<file path="config.mk">
export PLATFORM = ihp-sg13g2
export DESIGN_NAME = opb_register_simulink2ppc_snap64_flat
export DESIGN_NICKNAME = d
export VERILOG_FILES = /design/src/rtl/opb_register_simulink2ppc_snap64_if.sv /design/src/rtl/opb_register_simulink2ppc_snap64.sv /design/src/flat_wrapper.sv
export SDC_FILE = /design/constraint.sdc
export NUM_CORES = 1
export LEC_CHECK = 0
export BUFFER_PORTS_ARGS = -buffer_cell sg13g2_buf_2
export CAP_MARGIN = 5
export CORE_MARGIN = 35
export CORE_UTILIZATION = 55
export CTS_CLUSTER_SIZE = 7
export DETAILED_ROUTE_END_ITERATION = 12
export HOLD_SLACK_MARGIN = 0.1
export PLACE_DENSITY = 0.9
export SLEW_MARGIN = 15
export SYNTH_ARGS = -nofsm -noshare
export SYNTH_HDL_FRONTEND = slang
export SYNTH_SLANG_ARGS = --single-unit
</file>
<file path="constraint.sdc">
create_clock -name OPB_Clk -period 1.4 [get_ports OPB_Clk]
set_clock_uncertainty 0.15 [all_clocks]
set_input_delay 0.35 -clock OPB_Clk [delete_from_list [all_inputs] [get_ports OPB_Clk]]
set_output_delay 0.35 -clock OPB_Clk [all_outputs]
set_load 0.005 [all_outputs]
</file>
<file path="src/rtl/opb_register_simulink2ppc_snap64_if.sv">
// OPB slave-side bus bundle: master request signals and slave response signals.
// Bit 0 of each OPB vector is the most significant bit.
interface opb_register_simulink2ppc_snap64_if;
    logic [0:31] OPB_ABus;
    logic [0:3]  OPB_BE;
    logic [0:31] OPB_DBus;
    logic        OPB_RNW;
    logic        OPB_select;
    logic        OPB_seqAddr;
    logic [0:31] Sl_DBus;
    logic        Sl_xferAck;
    logic        Sl_errAck;
    logic        Sl_retry;
    logic        Sl_toutSup;

    modport master (
        output OPB_ABus, OPB_BE, OPB_DBus, OPB_RNW, OPB_select, OPB_seqAddr,
        input  Sl_DBus, Sl_xferAck, Sl_errAck, Sl_retry, Sl_toutSup
    );

    modport slave (
        input  OPB_ABus, OPB_BE, OPB_DBus, OPB_RNW, OPB_select, OPB_seqAddr,
        output Sl_DBus, Sl_xferAck, Sl_errAck, Sl_retry, Sl_toutSup
    );
endinterface

</file>
<file path="src/rtl/opb_register_simulink2ppc_snap64.sv">
// Purpose: OPB readback of a 64-bit fabric value; low-word read freezes the high word.
// Latency: xferAck two edges after OPB_select is first sampled, one-cycle ack, one GAP cycle.
// Backpressure: none; user strobes are always accepted, the master waits for xferAck.
module opb_register_simulink2ppc_snap64 #(
    parameter logic [31:0] C_BASEADDR   = 32'h01000200,
    parameter logic [31:0] C_HIGHADDR   = 32'h010002FF,
    parameter int          C_OPB_AWIDTH = 32,
    parameter int          C_OPB_DWIDTH = 32,
    parameter              C_FAMILY     = "virtex5"
) (
    input  logic                                 OPB_Clk,
    input  logic                                 OPB_Rst,
    opb_register_simulink2ppc_snap64_if.slave    opb,
    input  logic [63:0]                          user_data_in,
    input  logic                                 user_data_valid,
    output logic                                 user_read_strobe
);
    typedef enum logic [1:0] {IDLE, ACK, GAP} state_t;

    state_t                    state;
    logic [C_OPB_AWIDTH-1:0]   addr;
    logic                      hit;
    logic                      hit_q;
    logic                      rnw_q;
    logic                      low_q;
    logic [1:0]                idx_q;
    logic [63:0]               live;
    logic [31:0]               hi_shadow;
    logic [15:0]               cnt;
    logic                      seen;
    logic [15:0]               cnt_nxt;
    logic                      seen_nxt;
    logic [C_OPB_DWIDTH-1:0]   rd_word;
    logic [C_OPB_DWIDTH-1:0]   dbus_q;
    logic                      ack_q;
    logic                      rd_low;
    logic                      unused_bits;

    assign addr = opb.OPB_ABus;
    assign hit  = opb.OPB_select && (addr >= C_BASEADDR) && (addr <= C_HIGHADDR);

    // Snapshot read: fires on the edge that enters ACK.
    assign rd_low = (state == IDLE) && hit_q && rnw_q && low_q && (idx_q == 2'd0);

    always_comb begin
        rd_word = '0;
        case (idx_q)
            2'd0:    rd_word = live[31:0];
            2'd1:    rd_word = hi_shadow;
            2'd2:    rd_word = {seen, 15'b0, cnt};
            default: rd_word = '0;
        endcase
    end

    // Clear from the low-word read happens first, so a coincident strobe still counts.
    always_comb begin
        cnt_nxt  = cnt;
        seen_nxt = seen;
        if (rd_low) begin
            cnt_nxt  = '0;
            seen_nxt = 1'b0;
        end
        if (user_data_valid) begin
            seen_nxt = 1'b1;
            if (cnt_nxt != 16'hFFFF) cnt_nxt = cnt_nxt + 16'd1;
        end
    end

    always_ff @(posedge OPB_Clk) begin
        if (OPB_Rst) begin
            state            <= IDLE;
            hit_q            <= 1'b0;
            rnw_q            <= 1'b0;
            low_q            <= 1'b0;
            idx_q            <= 2'd0;
            ack_q            <= 1'b0;
            dbus_q           <= '0;
            user_read_strobe <= 1'b0;
            live             <= '0;
            hi_shadow        <= '0;
            cnt              <= '0;
            seen             <= 1'b0;
        end else begin
            // Ignore the still-held select of the transfer currently being acked.
            if (state != ACK) begin
                hit_q <= hit;
                rnw_q <= opb.OPB_RNW;
                low_q <= (addr[7:4] == 4'd0);
                idx_q <= addr[3:2];
            end else begin
                hit_q <= 1'b0;
            end

            case (state)
                IDLE: begin
                    if (hit_q) begin
                        state            <= ACK;
                        ack_q            <= 1'b1;
                        dbus_q           <= (rnw_q && low_q) ? rd_word : '0;
                        user_read_strobe <= rd_low;
                    end
                end
                ACK: begin
                    state            <= GAP;
                    ack_q            <= 1'b0;
                    dbus_q           <= '0;
                    user_read_strobe <= 1'b0;
                end
                default: begin
                    state <= IDLE;
                end
            endcase

            if (rd_low) hi_shadow <= live[63:32];
            if (user_data_valid) live <= user_data_in;
            cnt  <= cnt_nxt;
            seen <= seen_nxt;
        end
    end

    assign opb.Sl_DBus    = dbus_q;
    assign opb.Sl_xferAck = ack_q;
    assign opb.Sl_errAck  = 1'b0;
    assign opb.Sl_retry   = 1'b0;
    assign opb.Sl_toutSup = 1'b0;

    assign unused_bits = ^{opb.OPB_BE, opb.OPB_DBus, opb.OPB_seqAddr, C_FAMILY[7:0]};
endmodule

</file>
<file path="src/flat_wrapper.sv">
// flat-port wrapper written by rule: the top's interface ports become plain ports
module opb_register_simulink2ppc_snap64_flat 
#(
    parameter logic [31:0] C_BASEADDR   = 32'h01000200,
    parameter logic [31:0] C_HIGHADDR   = 32'h010002FF,
    parameter int          C_OPB_AWIDTH = 32,
    parameter int          C_OPB_DWIDTH = 32,
    parameter              C_FAMILY     = "       "
)
  (OPB_Clk, OPB_Rst, user_data_in, user_data_valid, user_read_strobe, opb_OPB_ABus, opb_OPB_BE, opb_OPB_DBus, opb_OPB_RNW, opb_OPB_select, opb_OPB_seqAddr, opb_Sl_DBus, opb_Sl_xferAck, opb_Sl_errAck, opb_Sl_retry, opb_Sl_toutSup);
  opb_register_simulink2ppc_snap64_if opb_i ();
  input  logic OPB_Clk;
  input  logic OPB_Rst;
  input  logic [63:0] user_data_in;
  input  logic user_data_valid;
  output logic user_read_strobe;
  input wire logic [$bits(opb_i.OPB_ABus)-1:0] opb_OPB_ABus;
  input wire logic [$bits(opb_i.OPB_BE)-1:0] opb_OPB_BE;
  input wire logic [$bits(opb_i.OPB_DBus)-1:0] opb_OPB_DBus;
  input wire logic [$bits(opb_i.OPB_RNW)-1:0] opb_OPB_RNW;
  input wire logic [$bits(opb_i.OPB_select)-1:0] opb_OPB_select;
  input wire logic [$bits(opb_i.OPB_seqAddr)-1:0] opb_OPB_seqAddr;
  output wire logic [$bits(opb_i.Sl_DBus)-1:0] opb_Sl_DBus;
  output wire logic [$bits(opb_i.Sl_xferAck)-1:0] opb_Sl_xferAck;
  output wire logic [$bits(opb_i.Sl_errAck)-1:0] opb_Sl_errAck;
  output wire logic [$bits(opb_i.Sl_retry)-1:0] opb_Sl_retry;
  output wire logic [$bits(opb_i.Sl_toutSup)-1:0] opb_Sl_toutSup;
  assign opb_i.OPB_ABus = opb_OPB_ABus;
  assign opb_i.OPB_BE = opb_OPB_BE;
  assign opb_i.OPB_DBus = opb_OPB_DBus;
  assign opb_i.OPB_RNW = opb_OPB_RNW;
  assign opb_i.OPB_select = opb_OPB_select;
  assign opb_i.OPB_seqAddr = opb_OPB_seqAddr;
  assign opb_Sl_DBus = opb_i.Sl_DBus;
  assign opb_Sl_xferAck = opb_i.Sl_xferAck;
  assign opb_Sl_errAck = opb_i.Sl_errAck;
  assign opb_Sl_retry = opb_i.Sl_retry;
  assign opb_Sl_toutSup = opb_i.Sl_toutSup;
  opb_register_simulink2ppc_snap64 #(.C_BASEADDR(C_BASEADDR), .C_HIGHADDR(C_HIGHADDR), .C_OPB_AWIDTH(C_OPB_AWIDTH), .C_OPB_DWIDTH(C_OPB_DWIDTH), .C_FAMILY(C_FAMILY)) u_core (.OPB_Clk(OPB_Clk), .OPB_Rst(OPB_Rst), .opb(opb_i), .user_data_in(user_data_in), .user_data_valid(user_data_valid), .user_read_strobe(user_read_strobe));
endmodule
</file>
# Yosys cells after proc, flatten, opt, wreduce, memory -nomap -nowiden
# Cells that the tools add are included.
dict set report op_classes {
  n_reduce_logical 14
  order_cmp 2
  addsub 1
  eq_ne 6
  n_mux 15
  n_bitwise 1
}
# cell count
set op_table {}
lappend op_table {{$pmux W32 S3} 1}
lappend op_table {{$mux W32} 2}
lappend op_table {{$pmux W32 S2} 1}
lappend op_table {{$mux W16} 3}
lappend op_table {{$ge A32 B25 Y1 const B} 1}
lappend op_table {{$le A32 B25 Y1 const B} 1}
lappend op_table {{$add A16 B1 Y16 const B} 1}
lappend op_table {{$ne A16 B16 Y1 const B} 1}
lappend op_table {{$logic_and A1 B1 Y1} 7}
lappend op_table {{$eq A2 B1 Y1 const B} 2}
lappend op_table {{$logic_not A2 Y1} 2}
lappend op_table {{$logic_not A4 Y1} 1}
lappend op_table {{$mux W1} 4}
lappend op_table {{$ne A2 B1 Y1 const B} 2}
lappend op_table {{$pmux W1 S2} 2}
lappend op_table {{$pmux W2 S2} 1}
lappend op_table {{$reduce_bool A2 Y1} 2}
lappend op_table {{$eq A2 B2 Y1 const B} 1}
lappend op_table {{$mux W2} 1}
lappend op_table {{$reduce_and A2 Y1} 1}
lappend op_table {{$reduce_or A2 Y1} 1}
lappend op_table {{$not A1 Y1} 1}
dict set report totals {
  inputBits 138
  word_cells 51
  out_inout_bits 37
  regBits 154
}

# Logic depth before layout (Yosys ltp)
# Gate-level depths: netlist of the first run.
dict set report logic_depth {
  word_depth 9
  mapped_depth 8
  ltp_nobuf 5
}

# Worst setup path before layout of the first run
# Ideal clock, no wire load.
dict set report synth_timing {
  kind {input-to-reg}
  startpoint {input port user_data_valid}
  endpoint {register u_core.cnt[12]}
  path_slack_ns 0.070
  stages 5
  arrival_time_ns 1.041
  n_path_buf 1
  t_required_ns 1.112
  setup_time_ns 0.138
  path_cell_list {buf_1 > nand2_1 > nor3_2 > nand3_1 > a221oi_1}
}
dict set report synth_between {
  elab_chain_cells 1
}
# element line
set synth_rtl {}
lappend synth_rtl {{start, declared} flat_wrapper.sv:15} ;# input logic user_data_valid;
lappend synth_rtl {{$mux W16} opb_register_simulink2ppc_snap64.sv:63} ;# if (user_data_valid) begin
lappend synth_rtl {{end signal, assigned} opb_register_simulink2ppc_snap64.sv:116} ;# cnt <= cnt_nxt;
lappend synth_rtl {{end, declared} opb_register_simulink2ppc_snap64.sv:29} ;# logic [15:0] cnt;
# No other way between the ends.
# A chain may end at the register's enable or synchronous reset.

# Worst setup path in the final report of the first run
dict set report layout_timing {
  startpoint {register u_core.cnt[4]}
  endpoint {register u_core.cnt[12]}
}
dict set report layout_between {
  elab_chain_cells 4
  word_cells_on_any_way 5
  cone_classes {add/sub (1); eq/ne (1); mux (3)}
}
# element line
set layout_rtl {}
lappend layout_rtl {{$mux W16 (*)} opb_register_simulink2ppc_snap64.sv:59} ;# if (rd_low) begin
lappend layout_rtl {{$add A16 B1 Y16 or $ne A16 B16 Y1 (tied branches)} opb_register_simulink2ppc_snap64.sv:65} ;# if (cnt_nxt != 16'hFFFF) cnt_nxt = cnt_nxt + 16'd1;
lappend layout_rtl {{$mux W16 (*)} opb_register_simulink2ppc_snap64.sv:65}
lappend layout_rtl {{$mux W16 (*)} opb_register_simulink2ppc_snap64.sv:63}
# Mark *: on every way between the ends. The rest lies on a longest branch, timed or not.

==> results of run 1 <==
cells by family (layout without fill, tap and decap cells):
family	after synthesis	after routing	synth area share, %
compound gates	190	190	13.7
xor+xnor	8	8	0.887
buf+inv	83	437	5.02
flops	154	154	57.6
mux	15	15	2.08
other cells	2	157	0.111
simple gates	326	326	20.6
worst max-delay path: stages, from the launching register on:
cell and delay, ns:
dfrbpq_2 0.18, and4_2 0.19, nand2_2 0.08, buf_2 0.11
nor3_2 0.21, nand3_1 0.20, a221oi_1 0.25
state kept, by name, summed over array words and instances, names as in the netlist, 2 cells and up:
register,cells
u_core.state,2
u_core.live,64
u_core.idx_q,2
u_core.opb.Sl_DBus,32
u_core.hi_shadow,32
u_core.cnt,16
worst min path at each step:
stage,from,end,slack [ns]
floorplan,u_core.hit_q$_SDFF_PP0_,u_core.state[0]$_SDFFE_PP0P_,0.11
global placement,u_core.live[47]$_SDFFE_PP0P_,u_core.hi_shadow[15]$_SDFFE_PP0P_,0.13
detailed placement,u_core.live[60]$_SDFFE_PP0P_,u_core.hi_shadow[28]$_SDFFE_PP0P_,0.13
CTS,opb_OPB_ABus[24],u_core.hit_q$_SDFF_PP0_,0.10
global route,opb_OPB_ABus[9],u_core.hit_q$_SDFF_PP0_,0.1
finish,opb_OPB_ABus[24],u_core.hit_q$_SDFF_PP0_,0.12
Yosys cell counts:
cell type | number | area [um^2]
nand2_1 | 157 | 1140
dfrbpq_1 | 154 | 7540
a21oi_1 | 127 | 1150
nand2b_1 | 65 | 590
buf_1 | 55 | 399
nor2_1 | 39 | 283
a22oi_1 | 36 | 391
o21ai_1 | 26 | 236
nor2b_1 | 23 | 209
mux2_1 | 15 | 272
inv_1 | 14 | 76.2
buf_2 | 9 | 81.6
nand3_1 | 8 | 72.6
nand4_1 | 7 | 76.2
nor4_1 | 7 | 76.2
nor3_1 | 6 | 54.4
xnor2_1 | 6 | 87.1
and4_1 | 5 | 72.6
buf_8 | 3 | 70.8
buf_4 | 2 | 29.0
nand2_2 | 2 | 21.8
nand3b_1 | 2 | 25.4
xor2_1 | 2 | 29.0
a221oi_1 | 1 | 14.5
and2_1 | 1 | 9.07
and3_1 | 1 | 12.7
and4_2 | 1 | 16.3
nor3_2 | 1 | 16.3
nor4_2 | 1 | 21.8
tiehi | 1 | 7.26
tielo | 1 | 7.26
metrics by stage:
step	util [%]	power, mW	setup slack (ns)	std cells	cell area [um^2]
after CTS	81.1	11.7	-0.00477	1258	18900
after detailed placement	67.8	6.61	-0.0777	1106	15800
final	83.7	12.1	-0.157	1287	19500
after floorplan	-	6.42	0.0702	933	14200
after global routing	83.7	12.2	-0.182	1287	19500
after global placement	67.7	6.59	0.0496	1105	15800
where the power goes:
part	total, mW	switching [mW]	internal, mW
clock	5.20	1.80	3.41
combinational	0.735	0.374	0.360
sequential	6.14	0.0586	6.08
total	12.1	2.23	9.85
final cells by class:
| cell class | count | share of cell area [%] |
|---|---|---|
| Sequential cell | 154 | 38.7 |
| Multi-Input combinational cell | 539 | 25.6 |
| Timing Repair Buffer | 368 | 21.6 |
| Clock buffer | 49 | 7.72 |
| Tie cell | 157 | 5.85 |
| Inverter | 14 | 0.391 |
| Clock inverter | 6 | 0.168 |
placed cells by master (no fill, tap or decap), types with 6 or more instances in the layout:
| cell type | n |
|---|---|
| buf_16 | 19 |
| dfrbpq_1 | 150 |
| buf_2 | 153 |
| a21oi_1 | 121 |
| buf_1 | 95 |
| a22oi_1 | 36 |
| buf_4 | 9 |
| mux2_1 | 15 |
| nor4_1 | 7 |
| xnor2_1 | 6 |
| buf_8 | 46 |
| nor2_1 | 33 |
| tiehi | 154 |
| dlygate4sd3_1 | 95 |
| a21oi_2 | 6 |
| nand2_1 | 157 |
| nand2b_1 | 64 |
| nor2_2 | 6 |
| nor2b_2 | 6 |
| o21ai_1 | 26 |
| nand3_1 | 8 |
| nor2b_1 | 17 |
| nand4_1 | 7 |
| inv_1 | 20 |
metal layers:
layer   wire length (um)  share of wire (%)  vias to the layer above
Metal1                 -                  -                     3597
Metal2             22500                 43                     4215
Metal3             18700                 36                     1095
Metal4             10200                 20                       86
Metal5               511               0.98                        -
what timing repair did:
item / CTS / global route
endpoints found under the setup margin: 51 / 76
gates resized for setup: 10 / 59
setup buffers: 4 / 27
pin swaps: 1 / 17
hold buffers: 93 / 3
hold endpoints to repair: 70 / 1
cloned: 0 / 0
==> results.md, run 1 <==
- Hold WS: 0.117 ns
- PwrDens: 619 nW/um^2
- Post-DP HPWL: 23600 um
- Drt wl/cell: 40.4 um
- Worst-Skew Late Latency: 0.39 ns
- ANT nets after route: 0
- Iteration-0 DRC Markers: 1180
- Clk sink count: 154
- Area taken by flip-flops and latches: 7550 um^2
- WHS Path Cells: 5
- Well Taps: 0
- CP required: 1.45 ns
- Core area: 23300 um^2
- Final worst setup slack: -0.157 ns
- Area growth syn-to-layout: 48.9%
- Critical Path Sink Type: register
- Die ar.: 50300 um^2
- Mapped cell area: 13100 um^2
- Multi-input gate area: 4990 um^2
- PortBufs: 132
- Clk slew on worst S/H paths: 0.03 ns
- Share of cells above drive strength 1: 20.3%
- Final Setup Violations: 33
- FF-to-FF End: u_core.cnt[12]$_SDFF_PP0_
- Yosys warning count: 1
- H-Tree Depth: 5
- Relative slew margins: 86.0%
- Max capacitance violation total: 0
- Critical Path End: u_core.cnt[12]$_SDFF_PP0_
- Status: finished, violations left
- Worst setup path start: u_core.cnt[4]$_SDFF_PP0_
- Total gr overflow: 0
- DRT Wirelength: 51900 um
- Post-synthesis register bit count: 154
- Unrepaired setup endpoints after global routing: true
- Hold Violations, Final: 0
- Slew @ Worst Pin: 0.352 ns
- Maximum fanout along the worst path: 4
- Fin Setup TNS: -1.55 ns
- Largest net degree at the start of global routing: 17
- TritonCTS clock tree: done
- Cell count after synthesis: 778
- Effective utilization at floorplan: 56.2%
- Metal3 usage: 15.1%
- Busiest grt layer: Metal2
- Maximum clock frequency: 0.642 GHz
- Placer Congestion: 0.507
- Initial antenna violation count: 0
- Vias per cell: 6.99
- Number of fill cells: 654
- Tcrit/Tclk final: 111%
- Final net count: 1421
- DR vias: 8993
- Clk buf depth: 3
- Grt Metal4 use: 3.05%
- Die H: 224 um
- Vias in the first global route: 8122
- Critical Path AT: 1.61 ns
- Failing checks: max-fanout violations, negative setup slack
- Beginning of the worst register-to-register path: u_core.cnt[4]$_SDFF_PP0_
- FP Rows: 40
- R2R Setup Slk: -0.16 ns
- # diodes: 0
- Metal2 Use GR: 30.0%
- Initial DRT Pass Iterations: 5
- Die extent in x: 224 um
- Synthesized area per cell: 16.8 um^2
- Peak supply drop: 10.8 mV
- Pleak: 447 nW
- Max-fanout violation count: 1
- Clk root buf: buf_8
- CP startpoint kind: register
- Wire length of the first global-routing pass: 65800 um
- DR DRC count: 0
- Slew Limit Fails: 0
- IO Count: 175
- Yosys cell types: 31
- Worst Hold Class: input port to register
- Min Tclk post-route: 1.56 ns
- Critical path class: register to register
- Total track usage: 11.6%
- R2r worst-path depth: 6
- Num CTS Buffers: 49
- Sequential-to-total area share from yosys stat: 57.6%
No activity file was read; power rests on OpenSTA's default activity.
==> inputs of run 2 (changes only) <==
--- a/config.mk
+++ b/config.mk
@@ -8,11 +8,11 @@
 export BUFFER_PORTS_ARGS = -buffer_cell sg13g2_buf_2
 export CAP_MARGIN = 5
 export CORE_MARGIN = 35
-export CORE_UTILIZATION = 55
+export CORE_UTILIZATION = 35
 export CTS_CLUSTER_SIZE = 7
 export DETAILED_ROUTE_END_ITERATION = 12
 export HOLD_SLACK_MARGIN = 0.1
-export PLACE_DENSITY = 0.9
+export PLACE_DENSITY = 0.63
 export SLEW_MARGIN = 15
 export SYNTH_ARGS = -nofsm -noshare
 export SYNTH_HDL_FRONTEND = slang
==> results.md, run 2 (synthesis gave the netlist of run 1 again) <==
- Placer Congestion: 0.494
- Worst setup path start: opb_OPB_ABus[28]
- Initial antenna violation count: 0
- Critical Path End: u_core.hit_q$_SDFF_PP0_
- Clk buf depth: 3
- PwrDens: 619 nW/um^2
- Relative slew margins: 85.3%
- Max-fanout violation count: 1
- Slowest cell on crit path: dlygate4sd3_1
- Final net count: 1386
- Maximum clock frequency: 0.705 GHz
- CP required: 1.48 ns
- Die ar.: 69400 um^2
- Reg with most FFs: u_core.live
- R2R Setup Slk: 0.06 ns
- DRT Wirelength: 32500 um
- Unrepaired setup endpoints after global routing: true
- Clk root buf: buf_8
- Maximum fanout along the worst path: 1
- Most common cell after layout, fill and taps aside: nand2_1
- Share of cells above drive strength 1: 17.3%
- Hold-fix buffers, CTS: 88
- Vias per cell: 5.23
- Clk sink count: 154
- R2r worst-path depth: 5
- Max capacitance violation total: 0
- Final worst setup slack: -0.0179 ns
- Initial DRT Pass Iterations: 4
- Clk slew on worst S/H paths: 0.02 ns
- Critical Path, Cell by Cell: dlygate4sd3_1 -> buf_2 -> nor3_1 -> dlygate4sd3_1 -> nand4_1 -> nor2_1
- Beginning of the worst register-to-register path: u_core.cnt[6]$_SDFF_PP0_
- Pleak: 1230 nW
- Largest net degree at the start of global routing: 17
- Status: finished, violations left
- Slew @ Worst Pin: 0.370 ns
- Die H: 263 um
- Well Taps: 0
- Tcrit/Tclk final: 101%
- Cell mode on critical path: dlygate4sd3_1
- Critical Path AT: 1.50 ns
- Worst-Skew Late Latency: 0.37 ns
- FF-to-FF End: u_core.cnt[6]$_SDFF_PP0_
- Worst Hold Class: input port to register
- Vias in the first global route: 7052
- Wire length of the first global-routing pass: 48500 um
- Critical Path Sink Type: register
- Core area: 36500 um^2
- Number of fill cells: 2049
- IO Count: 175
- Max stage delay on crit path: 0.40 ns
- TritonCTS clock tree: done
- PortBufs: 132
- Drt wl/cell: 25.9 um
- Min Tclk post-route: 1.42 ns
- Iteration-0 DRC Markers: 346
- Area growth syn-to-layout: 43.5%
- Post-DP HPWL: 25000 um
- Final Setup Violations: 1
- DR vias: 6550
- Fin Setup TNS: -0.0179 ns
- CP startpoint kind: input port
- Hold WS: 0.0463 ns
- Effective utilization at floorplan: 35.9%
- # diodes: 0
- Slew Limit Fails: 0
- Critical path class: input port to register
- Max reg flops: 64
- ANT nets after route: 0
- Total gr overflow: 0
- DR DRC count: 0
- Peak supply drop: 21.6 mV
- Fin util: 51.5%
- FP Rows: 50
- Num CTS Buffers: 49
- Total track usage: 6.13%
- Failing checks: max-fanout violations, negative setup slack
- H-Tree Depth: 5
- Die extent in x: 263 um
- Most frequent cells in the layout: 157 x nand2_1, 154 x dfrbpq_1, 154 x tiehi
- Hold Violations, Final: 0
- Tot Pwr: 11.6 mW
[run 2: what timing repair did]
| item | in CTS | in global routing |
|---|---|---|
| endpoints found under the setup margin | 4 | 56 |
| setup buffers | 0 | 3 |
| pin swaps | 0 | 2 |
| resized for setup | 2 | 7 |
| hold endpoints to repair | 70 | 1 |
[run 2: cell type report]
class                      instances  area (um^2)  share of cell area (%)
clock buffer                      49         1500                    8.00
clock inverter                     6         32.7                   0.174
inverter                          14         76.2                   0.405
multi-input combinational        539         4890                    26.0
sequential                       154         7540                    40.1
tie                              157         1140                    6.06
timing repair buffer             333         3610                    19.2
[run 2: per-stage QoR]
step | worst slack (ns) | instance area, um^2 | std cells
floorplan | 0.0702 | 14200 | 933
global placement | 0.0213 | 15800 | 1106
detailed placement | -0.0392 | 15800 | 1107
CTS | 0.0110 | 18800 | 1250
global route | -0.0467 | 18800 | 1252
finish | -0.0179 | 18800 | 1252
[run 2: critical path, delay by kind of cell]
kind	cells	cell delay [ns]
simple gates	3	0.31
buf+inv	3	0.84
[run 2: layer usage]
metal / GRT usage, % / wire length [um] / vias to the layer above
Metal5: 0 / 0 / -
Metal4: 0.276 / 1010 / 0
Metal2: 15.8 / 18400 / 2923
Metal3: 9.17 / 13000 / 104
Metal1: - / - / 3523
[run 2: worst min path at each step]
stage / startpoint / cells past startpoint / slack [ns] / to
4_1_cts: u_core.live[59]$_SDFFE_PP0P_ / 2 / 0.14 / u_core.hi_shadow[27]$_SDFFE_PP0P_
6_report: opb_OPB_ABus[15] / 4 / 0.05 / u_core.hit_q$_SDFF_PP0_
5_1_grt: opb_OPB_ABus[15] / 4 / 0.06 / u_core.hit_q$_SDFF_PP0_
3_5_place_dp: u_core.live[50]$_SDFFE_PP0P_ / 2 / 0.13 / u_core.hi_shadow[18]$_SDFFE_PP0P_
2_1_floorplan: u_core.hit_q$_SDFF_PP0_ / 2 / 0.11 / u_core.state[0]$_SDFFE_PP0P_
3_3_place_gp: u_core.live[42]$_SDFFE_PP0P_ / 2 / 0.13 / u_core.hi_shadow[10]$_SDFFE_PP0P_
[run 2: report_power, final]
group / switching [mW] / total (mW) / internal, mW
Clock: 1.50 / 4.90 / 3.40
Combinational: 0.272 / 0.611 / 0.338
Sequential: 0.0387 / 6.12 / 6.08
==> inputs of run 3 (changes only) <==
--- a/config.mk
+++ b/config.mk
@@ -7,12 +7,15 @@
 export LEC_CHECK = 0
 export BUFFER_PORTS_ARGS = -buffer_cell sg13g2_buf_2
 export CAP_MARGIN = 5
+export CELL_PAD_IN_SITES_DETAIL_PLACEMENT = 1
+export CELL_PAD_IN_SITES_GLOBAL_PLACEMENT = 2
 export CORE_MARGIN = 35
 export CORE_UTILIZATION = 35
+export CTS_CLUSTER_DIAMETER = 60
 export CTS_CLUSTER_SIZE = 7
 export DETAILED_ROUTE_END_ITERATION = 12
 export HOLD_SLACK_MARGIN = 0.1
-export PLACE_DENSITY = 0.63
+export PLACE_DENSITY = 0.87
 export SLEW_MARGIN = 15
 export SYNTH_ARGS = -nofsm -noshare
 export SYNTH_HDL_FRONTEND = slang
==> results.md, run 3 (synthesis gave the netlist of run 1 again) <==
- NetSw: 1.88 mW
- Final net count: 1393
- Effective utilization at floorplan: 35.9%
- Clk slew on worst S/H paths: 0.03 ns
- Iteration-0 DRC Markers: 333
- Slew @ Worst Pin: 0.334 ns
- Tcrit/Tclk final: 100%
- Max reg flops: 64
- Maximum clock frequency: 0.713 GHz
- Final worst setup slack: -0.00291 ns
- Critical Path AT: 1.50 ns
- Largest net degree at the start of global routing: 17
- Hold WS: 0.141 ns
- Clock share of power: 42.3%
- DRT Wirelength: 35500 um
- PortBufs: 132
- Clk root buf: buf_8
- CP startpoint kind: input port
- Metal2 Use GR: 16.8%
- Busiest grt layer: Metal2
- Peak supply drop: 15.7 mV
- Most common cell after layout, fill and taps aside: nand2_1
- Pleak: 1100 nW
- Top delay family on crit path: buffers and inverters
- Critical Path, Cell by Cell: dlygate4sd3_1 -> buf_2 -> nor4_1 -> dlygate4sd3_1 -> nand4_1 -> nor2_1
- Hold Violations, Final: 0
- Placer Congestion: 0.492
- Placed inst area: 15800 um^2
- Min Tclk post-route: 1.40 ns
- Core area: 36500 um^2
- Critical Path Sink Type: register
- Max-fanout violation count: 1
- Slew Limit Fails: 0
- Grt Metal4 use: 0.0675%
- Maximum fanout along the worst path: 1
- Wire length of the first global-routing pass: 52000 um
- Slowest cell on crit path: dlygate4sd3_1
- Num CTS Buffers: 49
- Critical path class: input port to register
- Final Setup Violations: 1
- Buf/Inv on CP: 3
- IO Count: 175
- Clk buf depth: 3
- Die H: 263 um
- Internal power: 9.83 mW
- Metal3 usage: 10.2%
- TritonCTS clock tree: done
- FP Rows: 50
- Share of cells above drive strength 1: 17.5%
- Worst-Skew Late Latency: 0.38 ns
- Gate power share: 5.5%
- Total gr overflow: 0
- Final cell count without fillers: 1259
- Fin util: 51.8%
- Reg with most FFs: u_core.live
- Max stage delay on crit path: 0.40 ns
- Initial DRT Pass Iterations: 4
- Die extent in x: 263 um
- Clk sink count: 154
- Vias per cell: 5.29
- Post-CTS Setup Inserts: 0
- Cells after DPL: 1112
- Most frequent cells in the layout: 157 x nand2_1, 154 x buf_2, 154 x dfrbpq_1, 154 x tiehi, 127 x a21oi_1
- DR DRC count: 0
- # diodes: 0
- CP required: 1.50 ns
- Sw Ratio: 16.1%
- Sequential share of power: 52.2%
- DR vias: 6656
- Worst Hold Class: register to register
- Number of fill cells: 2452
- Area growth syn-to-layout: 44.2%
- Initial antenna violation count: 0
- Failing checks: max-fanout violations, negative setup slack
- Status: finished, violations left
- Post-DP HPWL: 26400 um
- Design area: 18900 um^2
- Die ar.: 69400 um^2
- Drt wl/cell: 28.2 um
- Relative slew margins: 86.7%
- Max capacitance violation total: 0
- Total track usage: 6.60%
- Vias in the first global route: 7263
- Cell mode on critical path: dlygate4sd3_1
- ANT nets after route: 0
- Well Taps: 0
- H-Tree Depth: 5
- PwrDens: 621 nW/um^2
run 3: cell types whose count changed in the layout (fill, tap and decap cells not counted):
cell           before  now
nor2b_2             2    3
buf_8              37   39
and4_2              1    2
buf_4              10    2
and4_1              5    4
buf_1              85   86
nor2b_1            21   20
dlygate4sd3_1      87   92
buf_2             147  154
run 3: final cells by class:
class	count	area [um^2]	share of cell area (%)
Clock inverter	6	32.7	0.173
Clock buffer	49	1500	7.97
Tie cell	157	1140	6.03
Timing Repair Buffer	340	3690	19.6
Inverter	14	76.2	0.404
Sequential cell	154	7540	40.0
Multi-Input combinational cell	539	4890	25.9
run 3: path summary, 6_finish.rpt:
check / startpoint / endpoint / slack (ns) / depth (start not counted)
setup / recovery: opb_OPB_ABus[30] / u_core.hit_q$_SDFF_PP0_ / -0.003 / 6
hold / removal: u_core.live[52]$_SDFFE_PP0P_ / u_core.hi_shadow[20]$_SDFFE_PP0P_ / 0.14 / 2
setup reg to reg: u_core.rnw_q$_SDFFE_PP0P_ / u_core.hi_shadow[15]$_SDFFE_PP0P_ / 0.04 / 6
hold reg to reg: u_core.live[52]$_SDFFE_PP0P_ / u_core.hi_shadow[20]$_SDFFE_PP0P_ / 0.14 / 2
run 3: what timing repair did:
action | 4_1_cts | 5_1_grt
gates resized for setup | 1 | 7
hold endpoints to repair | 70 | 1
endpoints found under the setup margin | 11 | 50
hold buffers | 84 | 12
run 3: layer usage:
layer   share of wire, %  routed length, um
Metal5                 0                  0
Metal4               2.9               1030
Metal3                42              14800
Metal2                55              19700
run 3: power groups by stage:
stage	logic (mW)	registers, mW	clock network (mW)
floorplan	0.269	6.15	0
global placement	0.456	6.17	0
detailed placement	0.466	6.17	0
CTS	0.611	6.12	4.98
global route	0.710	6.13	5.21
finish	0.645	6.12	4.95
run 3: worst register-to-register path, delay by kind of cell (launching register included):
family / cells / stage delay, ns
AO/OA/AOI/OAI: 1 / 0.07
buffers and inverters: 2 / 0.34
flip-flops: 1 / 0.22
AND/OR/NAND/NOR: 3 / 0.44
run 3: through the flow:
step	setup slack [ns]	power, mW	TNS (ns)
after floorplan	0.0702	6.42	0
after global placement	0.00703	6.62	0
after detailed placement	-0.0199	6.64	-0.183
after CTS	0.0198	11.7	0
after global routing	-0.0649	12.0	-0.517
final	-0.00291	11.7	-0.00291
